## src/rtl/mem_arb_pkg.sv

```systemverilog
// Shared types and limits for the memory-port arbiter.
package mem_arb_pkg;

  localparam int MEM_ARB_MAX_CH = 8;

  typedef enum logic [1:0] {
    ST_IDLE   = 2'd0,
    ST_ACCESS = 2'd1,
    ST_DONE   = 2'd2
  } arb_state_e;

endpackage

```

## src/rtl/rr_picker.sv

```systemverilog
// Combinational picker: first asserted request found scanning upward from
// start_idx with wrap-around; start_idx = 0 gives plain lowest-index priority.
module rr_picker #(
  parameter int NUM_CH = 2,
  parameter int IDX_W  = $clog2(NUM_CH)
) (
  input  logic [NUM_CH-1:0] req,
  input  logic [IDX_W-1:0]  start_idx,
  output logic [NUM_CH-1:0] grant_onehot,
  output logic [IDX_W-1:0]  grant_idx,
  output logic              grant_valid
);

  always_comb begin
    grant_onehot = '0;
    grant_idx    = '0;
    grant_valid  = 1'b0;
    for (int off = 0; off < NUM_CH; off++) begin
      int cand;
      cand = int'(start_idx) + off;
      if (cand >= NUM_CH) cand = cand - NUM_CH;
      if (!grant_valid && req[cand]) begin
        grant_valid        = 1'b1;
        grant_idx          = cand[IDX_W-1:0];
        grant_onehot[cand] = 1'b1;
      end
    end
  end

endmodule

```

## src/rtl/mem_arbiter_rr.sv

```systemverilog
// Multi-channel single-port memory arbiter (IDLE -> ACCESS -> DONE).
// MEM_ARB_ROUND_ROBIN_EN selects round-robin; otherwise lowest index wins.
//
// state  | meaning
// IDLE   | no transaction; pick a requester when any is pending
// ACCESS | memory command held until mem_ack
// DONE   | one-cycle ch_ack to the granted channel, then back to IDLE
module mem_arbiter_rr
  import mem_arb_pkg::*;
#(
  parameter int NUM_CH = 2,
  parameter int ADDR_W = 32,
  parameter int DATA_W = 32
) (
  input  logic                       clk,
  input  logic                       reset,
  input  logic [NUM_CH-1:0]          ch_read_req,
  input  logic [NUM_CH-1:0]          ch_write_req,
  input  logic [NUM_CH*ADDR_W-1:0]   ch_addr,
  input  logic [NUM_CH*DATA_W-1:0]   ch_write_data,
  output logic [NUM_CH-1:0]          ch_ack,
  output logic [DATA_W-1:0]          ch_read_data,
  output logic                       mem_read,
  output logic                       mem_write,
  input  logic                       mem_ack,
  output logic [ADDR_W-1:0]          mem_addr,
  output logic [DATA_W-1:0]          mem_data_write,
  input  logic [DATA_W-1:0]          mem_data_read,
  output logic [$clog2(NUM_CH)-1:0]  grant_id,
  output logic                       busy
);

  localparam int IDX_W = $clog2(NUM_CH);

  arb_state_e state_q, state_d;

  logic [NUM_CH-1:0] req_any;
  logic [NUM_CH-1:0] pick_onehot;
  logic [IDX_W-1:0]  pick_idx;
  logic              pick_valid;
  logic [IDX_W-1:0]  start_idx;

  logic [IDX_W-1:0]  grant_q, grant_d;
  logic              write_q, write_d;
  logic [ADDR_W-1:0] addr_q, addr_d;
  logic [DATA_W-1:0] wdata_q, wdata_d;
  logic [DATA_W-1:0] rdata_q, rdata_d;
  logic              mem_read_q, mem_read_d;
  logic              mem_write_q, mem_write_d;
  logic [NUM_CH-1:0] ack_q, ack_d;

  assign req_any = ch_read_req | ch_write_req;

`ifdef MEM_ARB_ROUND_ROBIN_EN
  logic [IDX_W-1:0] ptr_q, ptr_d;

  // Search resumes just past the last granted channel.
  always_comb begin
    ptr_d = ptr_q;
    if (state_q == ST_IDLE && pick_valid) begin
      if (pick_idx == IDX_W'(NUM_CH - 1)) ptr_d = '0;
      else                                ptr_d = pick_idx + IDX_W'(1);
    end
  end

  always_ff @(posedge clk) begin
    if (reset) ptr_q <= '0;
    else       ptr_q <= ptr_d;
  end

  assign start_idx = ptr_q;
`else
  assign start_idx = '0;
`endif

  rr_picker #(.NUM_CH(NUM_CH), .IDX_W(IDX_W)) u_picker (
    .req          (req_any),
    .start_idx    (start_idx),
    .grant_onehot (pick_onehot),
    .grant_idx    (pick_idx),
    .grant_valid  (pick_valid)
  );

  always_ff @(posedge clk) begin
    if (reset) state_q <= ST_IDLE;
    else       state_q <= state_d;
  end

  always_comb begin
    state_d = state_q;
    case (state_q)
      ST_IDLE:   if (pick_valid) state_d = ST_ACCESS;
      ST_ACCESS: if (mem_ack)    state_d = ST_DONE;
      ST_DONE:   state_d = ST_IDLE;
      default:   state_d = ST_IDLE;
    endcase
  end

  always_comb begin
    grant_d = grant_q;
    write_d = write_q;
    addr_d  = addr_q;
    wdata_d = wdata_q;
    rdata_d = rdata_q;
    ack_d   = '0;
    if (state_q == ST_IDLE && pick_valid) begin
      grant_d = pick_idx;
      // A channel asking for both is served as a write; its read stays pending.
      write_d = |(ch_write_req & pick_onehot);
      addr_d  = ch_addr[int'(pick_idx)*ADDR_W +: ADDR_W];
      wdata_d = ch_write_data[int'(pick_idx)*DATA_W +: DATA_W];
    end
    if (state_q == ST_ACCESS && mem_ack) begin
      rdata_d         = mem_data_read;
      ack_d[grant_q]  = 1'b1;
    end
    mem_read_d  = (state_d == ST_ACCESS) && !write_d;
    mem_write_d = (state_d == ST_ACCESS) &&  write_d;
  end

  always_ff @(posedge clk) begin
    if (reset) begin
      grant_q     <= '0;
      write_q     <= 1'b0;
      addr_q      <= '0;
      wdata_q     <= '0;
      rdata_q     <= '0;
      mem_read_q  <= 1'b0;
      mem_write_q <= 1'b0;
      ack_q       <= '0;
    end else begin
      grant_q     <= grant_d;
      write_q     <= write_d;
      addr_q      <= addr_d;
      wdata_q     <= wdata_d;
      rdata_q     <= rdata_d;
      mem_read_q  <= mem_read_d;
      mem_write_q <= mem_write_d;
      ack_q       <= ack_d;
    end
  end

  assign ch_ack         = ack_q;
  assign ch_read_data   = rdata_q;
  assign mem_read       = mem_read_q;
  assign mem_write      = mem_write_q;
  assign mem_addr       = addr_q;
  assign mem_data_write = wdata_q;
  assign grant_id       = grant_q;
  assign busy           = (state_q != ST_IDLE);

endmodule

```

## config.mk

```make
export PLATFORM = asap7
export DESIGN_NAME = mem_arbiter_rr
export DESIGN_NICKNAME = d
export VERILOG_FILES = /design/src/rtl/mem_arb_pkg.sv /design/src/rtl/rr_picker.sv /design/src/rtl/mem_arbiter_rr.sv
export SDC_FILE = /design/constraint.sdc
export NUM_CORES = 1
export LEC_CHECK = 0
export BUFFER_PORTS_ARGS = -buffer_cell BUFx2_ASAP7_75t_R
export CORE_UTILIZATION = 35
export CORNER = BC
export DETAILED_ROUTE_END_ITERATION = 7
export PLACE_DENSITY = 0.65
export SLEW_MARGIN = 20
export SYNTH_ARGS = -nofsm -noshare
export SYNTH_HDL_FRONTEND = slang
export SYNTH_SLANG_ARGS = --single-unit
export TNS_END_PERCENT = 5
```

## constraint.sdc

```tcl
# times in ps, capacitances in fF
create_clock -name clk -period 210 [get_ports clk]
set_input_delay 42 -clock clk [delete_from_list [all_inputs] [get_ports clk]]
set_output_delay 42 -clock clk [all_outputs]
set_load 1 [all_outputs]
```

==> out/summary.txt, run 1 <==
Total GRT Usage - 8.19%
Root buf cell - BUFx4
Max VDD drop - 4.95 mV
CP max FO - 4
Most numerous cell in the Yosys netlist - OA21x2
Die Width - 16.5 um
I/O Buffers - 268
Top cells by area, synth - DFFHQNx1 41%, OA21x2 18%, AO21x1 7.7%, AND3x1 7.6%, INVx1 6.3%
Crit-path max cell delay - 48 ps
Post-CTS Hold Buffers - 0
Final setup vio count - 0
RSZ-0062 raised after global routing - false
Critical path, cell by cell - NAND2x2, BUFx2
Post-DRT Antenna Nets - 0
DRC viols - 0
Setup Buffers After CTS - 0
CTS tree - built
Crit-path slowest cell - DFFHQNx1
Number of global-route vias before repair - 5741
Skew-Pair Late Insertion Delay - 48 ps
Layout cell share with drive strength beyond 1 - 55.4%
Startpoint Class - register
Post-route setup TNS - 0 ps
HP Class - primary input to register
Syn Area/Cell - 0.121 sq um
Starting Density - 35.6%
Clock-pin slew on the worst setup and hold paths - 23 ps
Crit path max-delay family - flip-flops
Final Non-Filler Cells - 960
Sink Count - 104
Detailed placer's ending HPWL - 1430 um
Slew @ Worst Pin - 73.4 ps
CP Class - register to output port
Setup crit end kind - output port
Drt initial violations - 113
Hold Vio Cnt, Final - 0
Mapped Area - 73.7 sq um
Fin nets - 1017
Synth warn - 1
First-pass GRT wire length - 2840 um
Fmax - 5790 MHz
Final GP Congestion - 0.548
Commonest cells in the netlist - 130 x OA21x2, 106 x INVx1, 104 x DFFHQNx1
Total wire length - 1880 um
Row Count - 53
Largest net degree at the start of global routing - 46
Status - finished, final reports clean
CP required - 168 ps
Routed vias - 6052
Antenna fix cells - 0
Xor and xnor fraction of the mapped netlist area - 0%
Post-route total power - 1.95 mW
Maximum root-to-sink buffer count - 2
Largest family of logic cells by synthesized area - compound AO/OA/AOI/OAI gates
CTS buffer count - 9
MaxCap Viol Count - 0
H-tree levels - 3
Post-CTS sizing - 0
Primary FF master, synth - DFFHQNx1
Placed instance count - 945
First-pass DRT Iterations - 3
Syn Inst Count - 607
Die Y - 16.5 um
Yosys top cell area share - 41.2%
Worst EP arrival - 131 ps
Yosys top cell by area - DFFHQNx1
Async S/R FF share, synth - 0%
Seq/Total Area, Yosys - 41.2%
WL/cell - 1.96 um
Slew Limit Fails - 0
IO Pins - 269
Post-synthesis simple-gate area fraction - 13.3%
Synth Register Bits - 104
Adder-cell area share of the yosys netlist - 0%
Grt ovf - 0
Compound-gate portion of the synthesized area - 31.8%
Fill cells - 1099
Count of cell types in the netlist - 22
Core area - 207 sq um
Slew HR - 77.1%
Tcrit/Tclk final - 82.3%
Vias per Instance - 6.30
Leak - 56.9 nW
Area Growth Syn to Fin - 29.2%
Final min period - 173 ps
Skew final - 2.55 ps
Critical path buffer and inverter count - 1
Pwr/cell area - 20500 nW/um^2
Total Die Area - 272 sq um
Syn_nets - 774
==> layout make-up <==
cell class	instances	area (sq um)	share of cell area, %
inverter	107	4.69	4.93
timing repair buffer	285	21.7	22.8
tap	106	3.09	3.25
multi-input combinational	343	33.2	34.9
clock buffer	15	2.17	2.28
sequential	104	30.3	31.9
==> layer usage <==
layer  part of all wire (%)  wire (um)  GRT usage (%)  up-vias
M7                        0          0              0        -
M6                        0          0              0        0
M5                      6.9        129           3.62        0
M4                       15        291           5.20      134
M3                       38        714           13.0      429
M2                       40        748           19.1     3006
M1                        -          -              -     2483
==> flip-flops by register name, summed over array words and instances, names as in the netlist, 2 cells and up <==
register / cells
ch_read_data: 32
mem_data_write: 32
mem_addr: 32
state_q: 2
ch_ack: 2
==> where the power goes <==
| part | switching [mW] | total, mW | internal [mW] |
|---|---|---|---|
| Sequential | 0.0306 | 0.882 | 0.852 |
| Combinational | 0.244 | 0.559 | 0.315 |
| Clock | 0.245 | 0.509 | 0.264 |
| Total | 0.519 | 1.95 | 1.43 |
==> cell families after synthesis <==
| family | count (synthesis) |
|---|---|
| buffers and inverters | 160 |
| flip-flops | 104 |
| AO/OA/AOI/OAI | 233 |
| AND/OR/NAND/NOR | 110 |
==> cells in the final DEF, fill, tap and decap left out, types with 9 or more instances in the layout <==
| cell | instances |
|---|---|
| OA21x2 | 130 |
| BUFx2 | 270 |
| AO21x1 | 65 |
| AND3x1 | 64 |
| OA211x2 | 32 |
| BUFx6f | 11 |
| BUFx4 | 9 |
| NAND2x1 | 33 |
| DFFHQNx1 | 104 |
| INVx1 | 106 |
==> stage by stage <==
| step | hold WS (ps) | worst slack, ps | utilization [%] | area [sq um] |
|---|---|---|---|---|
| 2_1_floorplan | 45.1 | 56.1 | - | 73.7 |
| 3_3_place_gp | 47.2 | 29.4 | 44.9 | 93.0 |
| 3_5_place_dp | 47.8 | 29.3 | 44.9 | 93.0 |
| 4_1_cts | 3.80 | 33.6 | 46.0 | 95.2 |
| 5_1_grt | 3.02 | 29.2 | 46.0 | 95.2 |
| 6_report | 6.27 | 37.2 | 46.0 | 95.2 |
==> worst paths after layout <==
kind	startpoint	endpoint	slack, ps	depth (start not counted)
worst max register to register	state_q[0]	mem_addr[2]	41	4
worst min register to register	write_q	mem_write	46	2
worst min-delay path	reset	mem_write	6	2
worst max-delay path	state_q[0]	busy	37	2
No activity file was read; power rests on OpenSTA's default activity.
==> inputs of run 2 (changes only) <==
- clock period: 210 -> 170 ps (I/O delays scaled with it)
==> run 2 against run 1 <==
Net effect: flip-flop and latch count did not move; final cell count grew 2.2%; combinational power increased by 26%.
==> out/summary.txt, run 2 (synthesis gave the netlist of run 1 again) <==
CTS tree - built
CP required - 136 ps
H-tree levels - 3
Fin nets - 1037
Grt peak-use layer - M2
Starting Density - 35.6%
Die Y - 16.5 um
HP Class - primary input to register
DRC viols - 0
Antenna fix cells - 0
R2r setup slk - 3 ps
First-pass DRT Iterations - 4
Worst EP arrival - 133 ps
Final setup vio count - 0
Leak - 57.4 nW
Placed instance area - 93.6 sq um
MaxCap Viol Count - 0
Pwr/cell area - 23900 nW/um^2
Die Width - 16.5 um
Most frequent cells in the layout - 284 x BUFx2, 130 x OA21x2, 106 x INVx1, 104 x DFFHQNx1, 65 x AO21x1
Layout cell share with drive strength beyond 1 - 56.5%
Skew-Pair Late Insertion Delay - 49 ps
Critical R2R Capture - mem_addr[14]
Detailed placer's ending HPWL - 1450 um
Number of global-route vias before repair - 5778
Routed vias - 6189
Tcrit/Tclk final - 98.3%
Total GRT Usage - 8.38%
Reg2reg start - state_q[0]
First-pass GRT wire length - 2890 um
Commonest non-fill, non-tap cell in the layout - BUFx2
Sink Count - 104
Fill cells - 1089
Slew Limit Fails - 0
Status - finished, final reports clean
Routing usage on M3 - 13.5%
Crit path launch - state_q[0]
Hold path start - mem_data_read[4]
Final GP Congestion - 0.550
Fmax - 5980 MHz
Reg2Reg Depth - 5
Final min period - 167 ps
M4 WL post-DR - 279 um
Core area - 207 sq um
Setup crit end kind - output port
Maximum root-to-sink buffer count - 2
Vias per Instance - 6.31
Slew @ Worst Pin - 61.7 ps
Row Count - 53
CP Class - register to output port
Clock-pin slew on the worst setup and hold paths - 21 ps
M2 WL - 768 um
I/O Buffers - 268
Skew final - 2.96 ps
Drt initial violations - 125
Setup Buffers After CTS - 0
IO Pins - 269
Util after Layout - 46.5%
M2 usage - 19.4%
Grt ovf - 0
CTS buffer count - 9
Post-DRT Antenna Nets - 0
M3 wire length - 738 um
Total wire length - 1920 um
Max VDD drop - 5.45 mV
Final design area excluding fillers - 96.3 sq um
Slew HR - 80.7%
GR M4 Demand/Resource - 5.17%
Total Die Area - 272 sq um
CP max FO - 4
Root buf cell - BUFx4
Startpoint Class - register
RSZ-0062 raised after global routing - true
Largest net degree at the start of global routing - 36
Post-route total power - 2.30 mW
Worst Hold Depth - 2
WL/cell - 1.95 um
Hold Vio Cnt, Final - 0
Post-route setup TNS - 0 ps
Area Growth Syn to Fin - 30.7%
Worst Hold End - ch_read_data[4]
==> run 2: cell count changes in the layout (fill, tap and decap cells not counted), sizes merged <==
cell / before / now
INV: 107 / 109
BUF: 300 / 319
==> run 2: critical path, stage by stage (launching register included) <==
cell and delay [ps]:
DFFHQNx1 48, NAND2x2 19, BUFx3 17
==> run 2: metrics by stage <==
| step | hold WS [ps] | setup slack, ps | cells |
|---|---|---|---|
| 5_1_grt | 0.0981 | -4.37 | 981 |
| 3_5_place_dp | 47.7 | 1.45 | 951 |
| 6_report | 2.81 | 2.91 | 981 |
| 3_3_place_gp | 46.5 | 2.27 | 951 |
| 2_1_floorplan | 44.4 | 16.1 | 607 |
| 4_1_cts | 0.433 | 0.464 | 967 |
==> run 2: what timing repair did <==
item,in CTS,in global routing
setup endpoints to repair,0,13
endpoints found under the hold margin,0,14
hold buffers,0,14
resized for setup,0,1
==> run 2: report_power, final <==
part	internal [mW]	total (mW)	switching, mW
sequential	1.05	1.09	0.0378
clock	0.210	0.508	0.299
combinational	0.401	0.707	0.306
==> run 2: worst max path at each step <==
stage | cells after the start | slack, ps | to
finish | 2 | 3 | busy
global route | 2 | -4 | busy
CTS | 2 | 0.5 | busy
detailed placement | 6 | 1 | mem_addr[30]
global placement | 6 | 2 | mem_addr[26]
floorplan | 6 | 16 | ch_read_data[14]
==> run 2: final cells by class <==
cell class / count / area (sq um) / area share [%]
multi-input cells: 343 / 33.2 / 34.5
flip-flops and latches: 104 / 30.3 / 31.5
repair buffers: 305 / 23.3 / 24.2
inverters: 107 / 4.69 / 4.88
well taps: 106 / 3.09 / 3.21
clock buffers: 14 / 1.49 / 1.54
clock inverters: 2 / 0.146 / 0.151
==> run 2: metal layers <==
layer | up-vias | share of wire, %
M7 | - | 0
M6 | 0 | 0
M5 | 2 | 6.8
M4 | 134 | 15
M3 | 423 | 38
M2 | 3106 | 40
M1 | 2524 | -
==> inputs of run 3 (changes only) <==
- SYNTH_HIERARCHICAL: default -> 1
- SYNTH_MINIMUM_KEEP_SIZE: default -> 0
==> run 3 against run 2 <==
Net effect: the run now ends with setup timing unresolved; worst hold slack gained 1.9 ps; non-clock buffer count rose by 7; synthesized cell count up 0.33%; area after synthesis grew 3.9%; critical path depth increased by 4; via count increased by 2.9%; routed wire length increased by 5.1%; final cell count is 1.2% higher; flip-flop and latch count unchanged; clock skew is 0.29 ps lower; clock-buffer cell count decreased by 2; critical path type is now register to register.
==> out/summary.txt, run 3 <==
Status - finished with violations
Violated checks - setup timing
Pwr/cell area - 24000 nW/um^2
Grt ovf - 0
Util after Layout - 47.8%
Syn Area/Cell - 0.126 sq um
WL/cell - 2.03 um
Yosys top cell area share - 39.6%
Placed instance area - 98.7 sq um
Slew Limit Fails - 0
Crit-path max cell delay - 50 ps
Critical R2R Capture - ch_read_data[26]
CTS tree - built
Slew @ Worst Pin - 162 ps
Hold path start - reset
Final setup vio count - 4
Commonest cells in the netlist - 168 x INVx1, 104 x DFFHQNx1, 98 x OA211x2
Primary FF master, synth - DFFHQNx1
Commonest non-fill, non-tap cell in the layout - BUFx2
Final design area excluding fillers - 103 sq um
CP Class - register to register
Detailed placer's ending HPWL - 1470 um
Core area - 215 sq um
Total Die Area - 282 sq um
DRC viols - 0
Final min period - 171 ps
First-pass DRT Iterations - 4
CP max FO - 17
I/O Buffers - 268
Worst Hold Depth - 3
Synth warn - 33
Most numerous cell in the Yosys netlist - INVx1
IO Pins - 269
Clock-pin slew on the worst setup and hold paths - 23 ps
Antenna fix cells - 0
Seq/Total Area, Yosys - 39.6%
Async S/R FF share, synth - 0%
Skew-Pair Late Insertion Delay - 49 ps
Total wire length - 2020 um
Top cells by area, synth - DFFHQNx1 40%, OA211x2 15%, AOI211x1 15%, INVx1 9.6%, NAND2x1 7.5%
Count of cell types in the netlist - 23
Fill cells - 1131
HP Class - primary input to register
Synth Register Bits - 104
Root buf cell - BUFx4
Largest net degree at the start of global routing - 65
Tcrit/Tclk final - 100%
Number of global-route vias before repair - 6157
Vias per Instance - 6.41
CTS buffer count - 9
Starting Density - 35.6%
Total GRT Usage - 8.46%
Final GP Congestion - 0.553
MaxCap Viol Count - 0
Reg2Reg Depth - 6
CP required - 212 ps
Critical path buffer and inverter count - 4
Crit-path slowest cell - DFFHQNx2
Fin worst setup slack - -0.526 ps
Reg2reg start - state_q[0]
Setup crit end kind - register
Sink Count - 104
Slew HR - 49.3%
Fmax - 5860 MHz
Worst EP arrival - 213 ps
Skew final - 2.67 ps
H-tree levels - 3
Die Y - 16.8 um
Worst Hold End - write_q
Post-DRT Antenna Nets - 0
Most frequent cells in the layout - 267 x BUFx2, 168 x INVx1, 103 x DFFHQNx1, 98 x OA211x2, 65 x NAND2x1
Post-route total power - 2.46 mW
R2r setup slk - -0.5 ps
Mapped Area - 76.5 sq um
Drt initial violations - 115
Fin nets - 1047
Leak - 57.3 nW
Maximum root-to-sink buffer count - 2
First-pass GRT wire length - 3060 um
Crit path max-delay family - buffers and inverters
Area Growth Syn to Fin - 34.1%
Yosys top cell by area - DFFHQNx1
Max VDD drop - 9.61 mV
Layout cell share with drive strength beyond 1 - 50.1%
Startpoint Class - register
Row Count - 54
RSZ-0062 raised after global routing - true
Routed vias - 6368
Critical path, cell by cell - BUFx12f, BUFx4f, INVx1, AND3x4, BUFx3, OA211x2
Hold Vio Cnt, Final - 0
Die Width - 16.8 um
Syn Inst Count - 609
Min Hold Slack - 4.68 ps
## run 3: cell types whose count changed after synthesis, moves of 3 or more
cell,previous run,this run
NOR2x1,4,1
BUFx3,12,2
AND3x1,64,4
OA21x2,130,2
AOI211x1,0,64
OR3x1,3,0
OA211x2,32,98
INVx1,106,168
NAND2x1,33,66
BUFx2,21,40
BUFx4f,7,2
AO21x1,65,0
OR4x1,0,32
## run 3: logic make-up (layout without fill, tap and decap cells)
logic type	after synthesis	after routing	share of synthesized area, %
buffers and inverters	224	498	16.0
AOI/OAI and AO/OA	167	167	30.4
other	1	2	0.0572
and+or+nand+nor	113	114	13.9
DFF	104	104	39.6
## run 3: per-stage QoR
step / TNS [ps] / cells / worst slack, ps
2_1_floorplan: -130 / 610 / -2.48
4_1_cts: -51.8 / 992 / -5.12
5_1_grt: -105 / 993 / -6.51
3_5_place_dp: -1339 / 965 / -23.2
6_report: -1.94 / 993 / -0.526
3_3_place_gp: -1220 / 965 / -21.2
## run 3: layout make-up
cell class,count,area [sq um],area share (%)
multi-input cells,281,34.3,33.4
flip-flops and latches,104,30.3,29.6
repair buffers,312,25.2,24.6
inverters,170,7.46,7.27
well taps,108,3.15,3.07
clock buffers,12,1.71,1.66
clock inverters,4,0.379,0.369
tie cells,2,0.0875,0.0852
## run 3: worst max-delay path by stage
stage	startpoint	to	depth (start not counted)
6_report	state_q[0]	ch_read_data[26]	6
5_1_grt	state_q[0]	busy	3
3_3_place_gp	ch_write_req[1]	mem_addr[10]	7
4_1_cts	state_q[0]	busy	3
3_5_place_dp	ch_write_req[1]	mem_addr[14]	7
2_1_floorplan	ch_write_req[0]	mem_addr[0]	8
## run 3: power by group
part           total, mW  switching [mW]  internal [mW]
sequential          1.11          0.0569           1.06
clock              0.610           0.333          0.277
combinational      0.739           0.341          0.398
total               2.46           0.731           1.73
## run 3: tightest hold or removal path, delay by kind of cell
family,cells,cell delay [ps]
simple gates,1,12
buf+inv,2,22
## run 3: routing by layer
layer | vias to the layer above | wire length [um] | GRT usage (%) | share of wire [%]
M1 | 2550 | - | - | -
M2 | 3212 | 770 | 19.0 | 38
M3 | 471 | 822 | 14.4 | 41
M4 | 135 | 299 | 5.27 | 15
M5 | 0 | 123 | 3.31 | 6.1
M6 | 0 | 0 | 0 | 0
M7 | - | 0 | 0 | 0
## run 3: timing repair
item	in CTS	in global routing
setup endpoints to repair	1	35
pin swaps	1	1
gates resized for setup	22	8
setup buffers	5	1
cloned	8	2
hold buffers	0	0
